--- src/rtl/tick_rate_controller_pkg.sv ---
// tick_rate_controller_pkg
// Shared definitions for the slow-clock divider controller and the
// sequencers that consume its tick (display refresh, memory sequencing).
//   state_t          : FSM state encoding (IDLE/LOW/HIGH, 2 bits)
//   TRC_CNT_W        : default width of the half-period counter
//   TRC_DEFAULT_HALF : half-period loaded at reset, in CLK100MHZ cycles
package tick_rate_controller_pkg;

    typedef enum logic [1:0] {
        IDLE = 2'd0,
        LOW  = 2'd1,
        HIGH = 2'd2
    } state_t;

    localparam int TRC_CNT_W        = 10;
    localparam int TRC_DEFAULT_HALF = 500;

endpackage

--- src/rtl/tick_rate_controller_half_period_counter.sv ---
// tick_rate_controller_half_period_counter
// Counts cycles within one slow_clk phase and flags the last cycle.
// Ports:
//   clk, rst : clock and asynchronous active-high reset
//   en       : advance the count this cycle
//   clr      : force the count to zero (takes priority over en)
//   limit    : phase length in cycles (>= 1); terminal count is limit-1
//   done     : high on the last cycle of the phase while enabled
module tick_rate_controller_half_period_counter #(
    parameter int CNT_W = 10
) (
    input  logic             clk,
    input  logic             rst,
    input  logic             en,
    input  logic             clr,
    input  logic [CNT_W-1:0] limit,
    output logic             done
);

    logic [CNT_W-1:0] count;
    logic [CNT_W-1:0] term;

    // limit is never 0, so limit-1 cannot underflow.
    assign term = limit - CNT_W'(1);
    assign done = en && (count == term);

    // The count wraps to zero on done, so it never exceeds limit-1.
    always_ff @(posedge clk or posedge rst) begin
        if (rst) begin
            count <= '0;
        end else if (clr) begin
            count <= '0;
        end else if (en) begin
            if (done) begin
                count <= '0;
            end else begin
                count <= count + CNT_W'(1);
            end
        end
    end

endmodule

--- src/rtl/tick_rate_controller.sv ---
// tick_rate_controller
// Generates the divided slow_clk square wave and a one-cycle tick strobe,
// with run/stop control and half-period updates that only land on a
// period boundary.
// Ports:
//   CLK100MHZ   : system clock, rising edge
//   reset       : asynchronous active-high reset
//   run         : 1 = keep generating periods, 0 = stop after current period
//   cfg_valid   : cfg_half holds a new half-period
//   cfg_half    : requested half-period (0 is treated as 1)
//   cfg_ready   : a configuration can be accepted this cycle
//   slow_clk    : divided clock, active_half low then active_half high
//   tick        : one-cycle pulse on the cycle slow_clk rises
//   active_half : half-period currently in effect
//   running     : high whenever the FSM is not idle
//   fsm_state   : current FSM state, for debug/observation
//
// Handshake: a configuration transfers on any rising edge where
// cfg_valid && cfg_ready; the source holds cfg_half stable until then,
// and cfg_valid while cfg_ready is low has no effect.
module tick_rate_controller
    import tick_rate_controller_pkg::*;
#(
    parameter int CNT_W        = TRC_CNT_W,
    parameter int DEFAULT_HALF = TRC_DEFAULT_HALF
) (
    input  logic             CLK100MHZ,
    input  logic             reset,
    input  logic             run,
    input  logic             cfg_valid,
    input  logic [CNT_W-1:0] cfg_half,
    output logic             cfg_ready,
    output logic             slow_clk,
    output logic             tick,
    output logic [CNT_W-1:0] active_half,
    output logic             running,
    output state_t           fsm_state
);

    state_t           state;
    logic [CNT_W-1:0] pend_half;
    logic             pending;
    logic             xfer;
    logic             cnt_en;
    logic             cnt_clr;
    logic             phase_done;
    logic [CNT_W-1:0] cfg_half_clamped;

    // Only one update may be outstanding at a time.
    assign cfg_ready        = !pending;
    assign xfer             = cfg_valid && cfg_ready;
    assign cfg_half_clamped = (cfg_half == '0) ? CNT_W'(1) : cfg_half;

    assign cnt_en    = (state == LOW) || (state == HIGH);
    assign cnt_clr   = !cnt_en;
    assign running   = (state != IDLE);
    assign fsm_state = state;

    tick_rate_controller_half_period_counter #(
        .CNT_W (CNT_W)
    ) u_half_period_counter (
        .clk   (CLK100MHZ),
        .rst   (reset),
        .en    (cnt_en),
        .clr   (cnt_clr),
        .limit (active_half),
        .done  (phase_done)
    );

    always_ff @(posedge CLK100MHZ or posedge reset) begin
        if (reset) begin
            state       <= IDLE;
            slow_clk    <= 1'b0;
            tick        <= 1'b0;
            active_half <= CNT_W'(DEFAULT_HALF);
            pend_half   <= '0;
            pending     <= 1'b0;
        end else begin
            tick <= 1'b0;
            case (state)
                IDLE: begin
                    slow_clk <= 1'b0;
                    // Nothing is in flight, so the new value is safe to use now.
                    if (xfer) begin
                        active_half <= cfg_half_clamped;
                    end
                    if (run) begin
                        state <= LOW;
                    end
                end
                LOW: begin
                    if (phase_done) begin
                        slow_clk <= 1'b1;
                        tick     <= 1'b1;
                        state    <= HIGH;
                    end
                end
                HIGH: begin
                    if (phase_done) begin
                        slow_clk <= 1'b0;
                        if (pending) begin
                            active_half <= pend_half;
                            pending     <= 1'b0;
                        end
                        state <= run ? LOW : IDLE;
                    end
                end
                default: begin
                    slow_clk <= 1'b0;
                    state    <= IDLE;
                end
            endcase

            // While a period is in progress, park the value until the next
            // HIGH->LOW boundary. A transfer can only occur with pending=0,
            // so this never collides with the apply above; a transfer on the
            // boundary cycle therefore waits for the following boundary.
            if (xfer && (state == LOW || state == HIGH)) begin
                pend_half <= cfg_half_clamped;
                pending   <= 1'b1;
            end
        end
    end

endmodule
--- config.mk ---
export PLATFORM = ihp-sg13g2
export DESIGN_NAME = tick_rate_controller
export DESIGN_NICKNAME = d
export VERILOG_FILES = /design/src/rtl/tick_rate_controller_pkg.sv /design/src/rtl/tick_rate_controller_half_period_counter.sv /design/src/rtl/tick_rate_controller.sv
export SDC_FILE = /design/constraint.sdc
export NUM_CORES = 1
export LEC_CHECK = 0
export BUFFER_PORTS_ARGS = -buffer_cell sg13g2_buf_2
export CAP_MARGIN = 40
export CORE_MARGIN = 18
export CORE_UTILIZATION = 38
export CTS_CLUSTER_DIAMETER = 150
export DETAILED_ROUTE_END_ITERATION = 16
export PLACE_DENSITY = 0.54
export SLEW_MARGIN = 10
export SYNTH_ARGS = -nofsm -noshare
export SYNTH_HDL_FRONTEND = slang
export SYNTH_SLANG_ARGS = --single-unit
--- constraint.sdc ---
create_clock -name CLK100MHZ -period 1.9 [get_ports CLK100MHZ]
set_input_delay 0.38 -clock CLK100MHZ [delete_from_list [all_inputs] [get_ports CLK100MHZ]]
set_output_delay 0.38 -clock CLK100MHZ [all_outputs]
set_load 0.005 [all_outputs]
-- Word-level counts from Yosys, hierarchy flattened
Index checks and enable logic that the tools add are counted.
W data, S select, Z words.
- bits in registers: 35
- latch bits: 0
- memory bits (writable): 0
- memory bits (read-only): 0
- input bits: 14
- output and inout bits: 16
- logic and storage cells: 51
- memories kept: 0
- add/sub/neg operators: 2
- $mul: 0
- div/mod/pow operators: 0
- order comparisons: 0
- eq/ne operators: 8
- shift-type cells: 0
- multiplexer cells: 19
- bitwise logic cells: 0
- reduce and logical (&&, ||, !) cells: 15
- operators by type and width (operator ; count):
    $mux W10 ; 6
    $pmux W10 S2 ; 1
    $add A10 B1 Y10 const B ; 1
    $eq A10 B10 Y1 ; 1
    $logic_not A10 Y1 ; 1
    $ne A2 B2 Y1 const B ; 5
    $sub A10 B1 Y10 const B ; 1
    $reduce_bool A2 Y1 ; 4
    $mux W1 ; 7
    $mux W2 ; 3
    $pmux W2 S3 ; 1
    $reduce_and A2 Y1 ; 2
    $reduce_and A4 Y1 ; 1
    $logic_and A1 B1 Y1 ; 3
    $reduce_and A3 Y1 ; 1
    $eq A2 B1 Y1 const B ; 1
    $eq A2 B2 Y1 const B ; 1
    $logic_not A2 Y1 ; 1
    $pmux W1 S2 ; 1
    $logic_not A1 Y1 ; 1
    $logic_or A1 B1 Y1 ; 1

-- Depth between registers and ports, before layout
Gate-level depths: netlist of run 1.
- word-level depth: 6
- mapped depth: 9
- gate-level depth less buffers: 6

-- By module
Synthesis of run 1 repeated with hierarchy kept, for this count alone.
- cell total of the unflattened synthesis: 226
- area, all modules: 3841.0 sq um
- by module, submodules not included (module ; times used ; cells each ; area an instance (sq um) ; sequential area each (sq um)):
    tick_rate_controller ; 1 ; 102 ; 2153.7 ; 1224.7
    tick_rate_controller_half_period_counter ; 1 ; 124 ; 1687.3 ; 489.9

-- Worst setup path before layout of run 1
OpenSTA, ideal clock, no wires.
- path kind: reg2reg
- from: register active_half[0]
- to: register state[1], in the netlist fsm_state[1]
- library setup time: 0.122 ns
- arrival: 1.346 ns
- data required time: 1.778 ns
- slack: 0.432 ns
- cell stages (with the launch flop): 9
- buffers on the path: 2
- period minus slack after synthesis: 1.468 ns
- cells stage by stage: dfrbpq_1 -> or2_1 -> buf_4 -> nor4_1 -> mux2_2 -> nor3_2 -> and2_1 -> buf_8 -> mux2_1
- word-level cells in the longest chain between the ends: 5
- elaborated cells on any way between the ends: 6
- classes of those cells: 1 x add/sub; 3 x eq/ne; 2 x reduce/logical
- ends and longest elaborated chain (item ; RTL line ; RTL):
    from (decl) ; tick_rate_controller.sv:35 ; output logic [CNT_W-1:0] active_half,
    from (signal assigned) ; tick_rate_controller.sv:75 ; active_half <= CNT_W'(DEFAULT_HALF);
    from (signal assigned) ; tick_rate_controller.sv:85 ; active_half <= cfg_half_clamped;
    from (signal assigned) ; tick_rate_controller.sv:102 ; active_half <= pend_half;
    $sub A10 B1 Y10 * ; tick_rate_controller_half_period_counter.sv:24 ; assign term = limit - CNT_W'(1);
    $eq A10 B10 Y1 * ; tick_rate_controller_half_period_counter.sv:25 ; assign done = en && (count == term);
    $logic_and A1 B1 Y1 * ; tick_rate_controller_half_period_counter.sv:25 ;
    $ne A2 B2 Y1 (no line) ; n/a ;
    $reduce_and A3 Y1 (no line) * ; n/a ;
    to (signal assigned) ; tick_rate_controller.sv:105 ; state <= run ? LOW : IDLE;
    to (decl) ; tick_rate_controller.sv:40 ; state_t state;
Every way passes the cells marked *; elsewhere a longest branch is shown, timed or not.
A chain may end at the register's enable or synchronous reset.

-- Final worst setup path of run 1
- from: register active_half[0]
- to: register active_half[9]
- word-level cells in the longest chain between the ends: 5
- ends and longest elaborated chain (item ; RTL line):
    $sub A10 B1 Y10 ; tick_rate_controller_half_period_counter.sv:24
    $eq A10 B10 Y1 ; tick_rate_controller_half_period_counter.sv:25
    $logic_and A1 B1 Y1 ; tick_rate_controller_half_period_counter.sv:25
    $ne A2 B2 Y1 (no line) ; n/a
    $reduce_and A4 Y1 (no line) ; n/a
Every way passes these cells.

==> results of run 1 <==
## cell families after synthesis
logic type      share of synthesized area, %
compound gates                          10.2
xor+xnor                                5.21
buf+inv                                 6.05
flops                                   44.0
mux                                     7.07
simple gates                            27.5
## layout by cell type, fill, tap and decap left out, drive strengths merged
cell type,count
or2,5
nor2b,2
a22oi,3
nand2,23
a21o,12
nand3b,2
and2,4
mux2,15
a21oi,17
o21ai,1
xor2,6
nor4,3
or4,1
and4,1
or3,1
nor3,31
inv,22
a221oi,3
and3,3
dfrbpq,35
nand4,5
nand3,22
xnor2,8
buf,62
nor2,12
nand2b,3
## report_power, final
| group | internal [mW] | switching, mW | total, mW |
|---|---|---|---|
| sequential | 1.35 | 0.192 | 1.54 |
| combinational | 0.349 | 0.324 | 0.673 |
| clock | 0.181 | 0.182 | 0.364 |
## through the flow
step                      instances  area (um^2)  total power, mW  hold slack [ns]
after floorplan                 247         3900             2.01            0.277
after global placement          288         4190             2.23            0.288
after detailed placement        288         4190             2.23            0.296
after CTS                       302         4350             2.60            0.308
after global routing            302         4350             2.75            0.313
final                           302         4350             2.58            0.302
## flip-flops by register name, summed over array words and instances, names as in the netlist
name / flops
pending: 1
tick: 1
active_half: 10
pend_half: 10
slow_clk: 1
fsm_state: 2
u_half_period_counter.count: 10
## synthesized netlist by cell type, types with 3 or more instances
| master | number | area (um^2) |
|---|---|---|
| a22oi_1 | 3 | 32.5 |
| or2_1 | 5 | 45.4 |
| nor4_1 | 3 | 32.7 |
| dfrbpq_1 | 35 | 1710 |
| buf_4 | 3 | 43.5 |
| nand3_1 | 22 | 200 |
| nor2_1 | 11 | 79.8 |
| and3_1 | 3 | 38.1 |
| inv_1 | 17 | 92.5 |
| mux2_1 | 13 | 236 |
| xnor2_1 | 8 | 116 |
| nand2b_1 | 3 | 27.2 |
| buf_1 | 6 | 43.5 |
| nand2_1 | 23 | 167 |
| and2_1 | 4 | 36.3 |
| a221oi_1 | 3 | 43.5 |
| xor2_1 | 6 | 87.1 |
| a21oi_1 | 16 | 145 |
| a21o_1 | 12 | 152 |
| nor3_1 | 29 | 263 |
| nand4_1 | 5 | 54.4 |
## per-layer routing
metal / global-route usage, % / part of all wire [%] / vias to the layer above
Metal5: 0 / 0.027 / -
Metal1: - / - / 998
Metal4: 0 / 1.7 / 2
Metal3: 9.57 / 48 / 32
Metal2: 13.6 / 50 / 859
## how the worst min path moves through the flow
stage                         from           end  slack (ns)  cells past startpoint
after CTS                 slow_clk      slow_clk        0.31                      2
after floorplan           slow_clk      slow_clk        0.28                      2
final                     slow_clk      slow_clk        0.30                      2
after global placement    slow_clk      slow_clk        0.29                      2
after global routing           run  fsm_state[0]        0.31                      3
after detailed placement  slow_clk      slow_clk        0.30                      2
## worst max-delay path, cell delays in order, from the launching register on
cell,delay (ns)
dfrbpq_1,0.25
or2_1,0.20
nor4_1,0.19
a21oi_1,0.08
a221oi_1,0.42
buf_2,0.24
nand4_1,0.14
nand3_1,0.06
## layout make-up
type / instances / area, um^2
Fill cell: 626 / 5550
Multi-Input combinational cell: 183 / 1950
Sequential cell: 35 / 1710
Timing Repair Buffer: 53 / 439
Clock buffer: 9 / 131
Inverter: 17 / 92.5
Clock inverter: 5 / 27.2
==> results.ini, run 1 <==
[placed_design]
place_congestion = 0.470
dp_hpwl_um = 5630
io_buffers = 29
dp_slack_ns = 0.225

[run_status]
outcome = finished, final reports clean

[run]
cap_violations = 0

[sta]
setup_viol_count_final = 0
drv_fanout = 0
rsz0062_at_grt = no
slew_headroom_pct = 80.5
fmax_ghz = 0.588
setup_ws_ns = 0.201
fin_skew_ns = 0.00412
finalHoldViolCount = 0
final-max-slew-violation-count = 0
setup-tns-final_ns = 0
finalCritPeriodShare_pct = 89.4
fin_crit_ns = 1.70
worst-slew-pin-transition_ns = 0.490

[floorplan]
tapCellCount = 0
die_x_um = 137
pin_count = 30
initial_core_util_pct = 39.4
dieArea_mm2 = 0.0188
die_y_um = 137
placementRows = 26
core_mm2 = 0.00991

[route]
dr_wl_metal3_um = 3520
vias = 1891
ant_nets = 0
wire_per_inst_um = 24.1
drt_iter0_drc = 91
wl_metal4_um = 121
drt-vias-per-instance = 6.26
drt-pass1-iter-count = 4
wl_um = 7280
drt_drc_violations_left = 0
wl_metal2_um = 3640

[setup_path]
crit_fanout = 8
crit_required_ns = 2.01
crit_path_end_kind = register
rrSetupSlack_ns = 0.20
r2r-end = active_half[9]
reg2reg_from = active_half[0]
critPathKind = reg -> reg
cp-start-kind = register
r2r_cells = 7
crit_arrival_ns = 1.80
cp-startpoint = active_half[0]
worstSetupEndpoint = active_half[9]

[global_routing]
grt_pass1_wl_um = 11900
antenna_found_initial = 0
grt_pass1_vias = 1943
grt_max_degree = 9
overflow = 0
track_usage_pct = 5.68

[cts]
clk_path_buf_depth = 2
cts_tree = built
hold_buffers = 0
cts_num_sinks = 35
post_cts_resized = 0
clk_pin_slew_worst_paths_ns = 0.04
numCtsBuffers = 9
cts_setup_buffers = 0
clockRootBuffer = buf_4
insertion_delay_ns = 0.23
cts-htree-levels = 3

[hold_path]
hp-class = reg -> reg

[power_and_ir_drop]
p_per_area_mw_per_mm2 = 593
p_leak_nw = 362
peakVddDrop_mv = 4.79

[yosys]
ys_ff_latch = 35
ys_warn_count = 1
synth_cell_types = 33
synth_area_mm2 = 0.00390
synthCells = 247
synth_ff_type = dfrbpq_1
syn-num-nets = 261
ys_seq_area_share_pct = 44.0
syn_avg_cell_area_um2 = 15.8

[cells_and_area]
antenna_cells = 0
area_growth_pct = 11.6
final_util_pct = 43.9
post_route_cells_drive_above_1_share_pct = 14.9
fin_nets = 313

No activity file was read; power rests on OpenSTA's default activity.
==> run 2: changes to the inputs <==
--- a/config.mk
+++ b/config.mk
@@ -8,10 +8,10 @@
 export BUFFER_PORTS_ARGS = -buffer_cell sg13g2_buf_2
 export CAP_MARGIN = 40
 export CORE_MARGIN = 18
-export CORE_UTILIZATION = 38
+export CORE_UTILIZATION = 50
 export CTS_CLUSTER_DIAMETER = 150
 export DETAILED_ROUTE_END_ITERATION = 16
-export PLACE_DENSITY = 0.54
+export PLACE_DENSITY = 0.69
 export SLEW_MARGIN = 10
 export SYNTH_ARGS = -nofsm -noshare
 export SYNTH_HDL_FRONTEND = slang
==> results.ini, run 2 (synthesis gave the netlist of run 1 again) <==
[global_routing]
grt_max_degree = 9  ; unchanged
grt_pass1_wl_um = 11400  ; -4.1%
track_usage_pct = 6.53  ; +0.85 points
antenna_found_initial = 0  ; unchanged
grt_pass1_vias = 1888  ; -2.8%
overflow = 0  ; unchanged

[cells_and_area]
fin_nets = 310  ; -0.96%
instances_no_fill = 299  ; -0.99%
mostFrequentLayoutCells = dfrbpq_1, buf_2, nor3_1, nand2_1
fillerInstances = 449  ; -28%
antenna_cells = 0  ; unchanged
area_growth_pct = 11.5  ; about the same
reg_top3 = active_half x10, pend_half x10, u_half_period_counter.count x10
post_route_cells_drive_above_1_share_pct = 15.7  ; +0.82 points
final_common_cell = dfrbpq_1
postLayoutCellArea_mm2 = 0.00435  ; about the same

[placed_design]
io_buffers = 29  ; unchanged
dp_hpwl_um = 5320  ; -5.5%
place_congestion = 0.488  ; +3.7%
dp_slack_ns = 0.332  ; +0.107 ns
place_inst = 285  ; -1.0%
place_area_mm2 = 0.00419  ; about the same

[run_status]
outcome = finished, final reports clean

[floorplan]
initial_core_util_pct = 51.1  ; +12 points
die_x_um = 124  ; -9.5%
core_mm2 = 0.00764  ; -23%
tapCellCount = 0  ; unchanged
die_y_um = 124  ; -9.5%
placementRows = 23  ; -12%
dieArea_mm2 = 0.0155  ; -18%
pin_count = 30  ; unchanged

[setup_path]
crit_fanout = 7  ; -1
path_cells = or2_1 > nor4_1 > a21oi_1 > a221oi_1 > buf_1 > a21oi_1 > nor3_1
crit_arrival_ns = 1.69  ; -0.11 ns
cp-start-kind = register
critPathKind = reg -> reg
rrSetupSlack_ns = 0.30  ; +0.10 ns
slowest_stage = a221oi_1
crit_required_ns = 2.00  ; about the same
reg2reg_from = active_half[1]
crit_path_frequent_cell = a21oi_1
crit_path_end_kind = register
r2r-end = slow_clk
r2r_cells = 7  ; unchanged
crit_path_max_incr_delay_ns = 0.37  ; -0.05 ns

[route]
drt_iter0_drc = 125  ; +37%
drt-vias-per-instance = 6.11  ; -2.4%
wl_um = 6860  ; -5.8%
drt_drc_violations_left = 0  ; unchanged
ant_nets = 0  ; unchanged
vias = 1828  ; -3.3%
drt-pass1-iter-count = 4  ; unchanged
wire_per_inst_um = 22.9  ; -4.9%

[sta]
setup_viol_count_final = 0  ; unchanged
fin_crit_ns = 1.60  ; -0.103 ns
worst-slew-pin-transition_ns = 0.411  ; -0.0787 ns
setup_ws_ns = 0.304  ; +0.103 ns
final-max-slew-violation-count = 0  ; unchanged
rsz0062_at_grt = no
drv_fanout = 0  ; unchanged
finalHoldViolCount = 0  ; unchanged
fin_skew_ns = 0.00437  ; +0.000246 ns
finalCritPeriodShare_pct = 84.0  ; -5.4 points
slew_headroom_pct = 83.6  ; +3.1 points
fmax_ghz = 0.626  ; +6.4%
setup-tns-final_ns = 0  ; unchanged

[power_and_ir_drop]
power.total_mw = 2.57  ; -0.18%
p_per_area_mw_per_mm2 = 592  ; about the same
power_frac_clock_pct = 14.0  ; about the same
p_leak_nw = 220  ; -39%
switchingPower_uw = 695  ; -0.61%
p_int_mw = 1.88  ; about the same
peakVddDrop_mv = 3.44  ; -28%
p_sw_share_pct = 27.0  ; -0.12 points
pwr-share-seq_pct = 59.8  ; about the same
combPwrFrac_pct = 26.2  ; about the same

[cts]
insertion_delay_ns = 0.23  ; about the same
clockRootBuffer = buf_4
cts_tree = built
clk_pin_slew_worst_paths_ns = 0.04  ; about the same
numCtsBuffers = 9  ; unchanged
hold_buffers = 0  ; unchanged
clk_path_buf_depth = 2  ; unchanged
post_cts_resized = 0  ; unchanged
cts_num_sinks = 35  ; unchanged
cts_setup_buffers = 0  ; unchanged
cts-htree-levels = 3  ; unchanged

[hold_path]
hold_end = slow_clk
hold_path_depth = 2  ; unchanged
hp-class = reg -> reg
hold_path_startpoint = slow_clk

[run]
cap_violations = 0  ; unchanged

## run 2: cell types whose count changed in the layout (fill, tap and decap cells not counted)
cell | before | now
buf_8 | 0 | 1
buf_2 | 30 | 31
buf_1 | 23 | 18
## run 2: area by class of cell
type / count / area (um^2) / share of cell area (%)
Multi-Input combinational cell: 183 / 1950 / 44.8
Clock inverter: 5 / 27.2 / 0.626
Timing Repair Buffer: 50 / 435 / 10.0
Inverter: 17 / 92.5 / 2.13
Clock buffer: 9 / 131 / 3.00
Sequential cell: 35 / 1710 / 39.4
## run 2: power groups by stage
stage / registers, mW / logic [mW] / clock network [mW]
final: 1.54 / 0.676 / 0.361
after global routing: 1.57 / 0.759 / 0.403
after CTS: 1.54 / 0.681 / 0.371
after detailed placement: 1.55 / 0.676 / 0
after global placement: 1.54 / 0.668 / 0
after floorplan: 1.49 / 0.517 / 0
## run 2: worst max path at each step
stage / start / to / slack, ns / cells past startpoint
after floorplan: active_half[0] / fsm_state[1] / 0.43 / 8
after global placement: active_half[0] / active_half[5] / 0.35 / 7
after detailed placement: active_half[0] / active_half[9] / 0.33 / 7
after CTS: active_half[0] / active_half[9] / 0.32 / 7
after global routing: active_half[2] / active_half[2] / 0.18 / 7
final: active_half[1] / slow_clk / 0.30 / 7
## run 2: stage by stage
step	utilization [%]	hold WS (ns)
global route	56.9	0.322
CTS	56.9	0.299
detailed placement	54.9	0.289
finish	56.9	0.302
floorplan	-	0.277
global placement	54.9	0.285
## run 2: worst max-delay path: cells and delay by family (launching register included)
kind                   cells  cell delay [ns]
AO/OA/AOI/OAI              3             0.55
buffers and inverters      1             0.21
flip-flops                 1             0.24
AND/OR/NAND/NOR            3             0.48
## run 2: metal layers
metal	up-vias	routed length, um	global-route usage [%]
Metal5	-	0	0
Metal4	0	173	0.245
Metal3	31	3150	10.1
Metal2	807	3530	16.6
Metal1	990	-	-
==> run 3: changes to the inputs <==
==> constraint.sdc (replaced) <==
create_clock -name CLK100MHZ -period 1.6 [get_ports CLK100MHZ]
set_input_delay 0.32 -clock CLK100MHZ [delete_from_list [all_inputs] [get_ports CLK100MHZ]]
set_output_delay 0.32 -clock CLK100MHZ [all_outputs]
set_load 0.005 [all_outputs]
==> results.ini, run 3 (synthesis gave the netlist of run 1 again) <==
[floorplan]
dieArea_mm2 = 0.0155  ; unchanged
die_x_um = 124  ; unchanged
die_y_um = 124  ; unchanged
core_mm2 = 0.00764  ; unchanged
tapCellCount = 0  ; unchanged
initial_core_util_pct = 51.1  ; unchanged
pin_count = 30  ; unchanged
placementRows = 23  ; unchanged

[run_status]
outcome = finished, final reports clean

[sta]
setup_ws_ns = 0.110  ; -0.193 ns
fin_skew_ns = 0.00512  ; +0.000752 ns
setup-tns-final_ns = 0  ; unchanged
finalCritPeriodShare_pct = 93.1  ; +9.1 points
finalHoldViolCount = 0  ; unchanged
drv_fanout = 0  ; unchanged
final-max-slew-violation-count = 0  ; unchanged
fmax_ghz = 0.671  ; +7.2%
worst-slew-pin-transition_ns = 0.329  ; -0.0822 ns
slew_headroom_pct = 86.9  ; +3.3 points
fin_crit_ns = 1.49  ; -0.107 ns
setup_viol_count_final = 0  ; unchanged
rsz0062_at_grt = no

[cts]
clk_pin_slew_worst_paths_ns = 0.04  ; about the same
clockRootBuffer = buf_4
insertion_delay_ns = 0.22  ; about the same
cts_tree = built
cts-htree-levels = 3  ; unchanged
numCtsBuffers = 9  ; unchanged
clk_path_buf_depth = 2  ; unchanged
cts_num_sinks = 35  ; unchanged

[placed_design]
dp_slack_ns = 0.106  ; -0.226 ns
dp_hpwl_um = 5400  ; +1.5%
io_buffers = 29  ; unchanged
place_congestion = 0.486  ; -0.41%

[cells_and_area]
post_route_cells_drive_above_1_share_pct = 16.7  ; +0.95 points
fillerInstances = 427  ; -4.9%
area_growth_pct = 13.5
mostFrequentLayoutCells = dfrbpq_1, buf_2, nor3_1, nand2_1
multi_input_comb_area_mm2 = 0.00195  ; +0.28%
reg_top3 = active_half x10, pend_half x10, u_half_period_counter.count x10
final_util_pct = 57.9  ; +1.0 points
final_common_cell = dfrbpq_1
fin_nets = 317  ; +2.3%
antenna_cells = 0  ; unchanged
register_area_mm2 = 0.00171  ; unchanged

[power_and_ir_drop]
power.total_mw = 3.08  ; +20%
switchingPower_uw = 830  ; +19%
pwr-share-seq_pct = 58.9  ; -0.9 points
power_frac_clock_pct = 13.8  ; -0.2 points
combPwrFrac_pct = 27.3  ; +1.1 points
p_per_area_mw_per_mm2 = 697  ; +18%
peakVddDrop_mv = 5.59  ; +63%
p_leak_nw = 221  ; +0.21%
p_int_mw = 2.25  ; +20%
p_sw_share_pct = 26.9  ; -0.076 points

[setup_path]
crit_required_ns = 1.71  ; -0.29 ns
r2r_cells = 7  ; unchanged
reg2reg_from = active_half[0]
worst-path-buf-inv = 1  ; unchanged
slowest_stage = mux2_2
crit_arrival_ns = 1.60  ; -0.09 ns
path_cells = or2_1 > nor4_1 > mux2_2 > nor3_2 > buf_1 > nand3_1 > a21o_1
crit_path_max_incr_delay_ns = 0.23  ; -0.14 ns
critPathTopFamily = simple AND/OR/NAND/NOR gates
crit_fanout = 8  ; +1
critPathKind = reg -> reg
rrSetupSlack_ns = 0.11  ; -0.19 ns
r2r-end = pending
crit_path_end_kind = register
cp-start-kind = register

[route]
drt-vias-per-instance = 6.15  ; +0.55%
drt_drc_violations_left = 0  ; unchanged
drt-pass1-iter-count = 4  ; unchanged
drt_iter0_drc = 135  ; +8.0%
wire_per_inst_um = 22.7  ; -1.0%
wl_um = 6940  ; +1.3%
vias = 1881  ; +2.9%
ant_nets = 0  ; unchanged

[hold_path]
hold_path_startpoint = run
hold_path_depth = 3  ; +1
hold_end = fsm_state[0]
hp-class = in -> reg

[run]
cap_violations = 0  ; unchanged

[global_routing]
grt_pass1_wl_um = 11100  ; -2.3%
overflow = 0  ; unchanged
grt_pass1_vias = 1866  ; -1.2%
grt_max_degree = 9  ; unchanged
antenna_found_initial = 0  ; unchanged
track_usage_pct = 6.49  ; -0.033 points

==> run 3: layout make-up <==
type                            instances  share of cell area, %
Multi-Input combinational cell        183                   44.2
Sequential cell                        35                   38.7
Timing Repair Buffer                   57                   11.4
Clock buffer                            9                   2.95
Inverter                               17                   2.09
Clock inverter                          5                  0.615
==> run 3: power groups by stage <==
stage | registers (mW) | clock network (mW) | logic (mW)
after global placement | 1.83 | 0 | 0.824
after detailed placement | 1.83 | 0 | 0.832
after floorplan | 1.77 | 0 | 0.613
final | 1.82 | 0.426 | 0.843
after CTS | 1.82 | 0.445 | 0.836
after global routing | 1.86 | 0.488 | 0.940
==> run 3: worst max path at each step <==
stage	start	endpoint	slack (ns)	depth (start not counted)
after global placement	active_half[5]	active_half[3]	0.1	8
after global routing	active_half[0]	pending	0.004	7
after detailed placement	active_half[2]	active_half[8]	0.11	7
after floorplan	active_half[0]	fsm_state[1]	0.13	8
final	active_half[0]	pending	0.11	7
after CTS	active_half[2]	pending	0.08	7
==> run 3: metal layers <==
metal   routed length (um)  global-route usage [%]
Metal2                3510                    16.1
Metal3                3110                    10.6
Metal4                 276                       0
Metal5                  40                       0
==> run 3: metrics by stage <==
stage	hold WS (ns)	area [um^2]	std cells
2_1_floorplan	0.277	3900	247
3_3_place_gp	0.282	4250	291
3_5_place_dp	0.283	4250	291
4_1_cts	0.272	4410	305
5_1_grt	0.252	4430	306
6_report	0.286	4430	306
==> run 3: worst min-delay path: stages <==
cell,delay (ns)
buf_2,0.06
nor2_1,0.05
nor3_1,0.05
==> run 3: repair_timing <==
item,CTS,global route
setup buffers,0,1
gates resized for setup,0,2
endpoints found under the setup margin,0,11
hold buffers,0,0
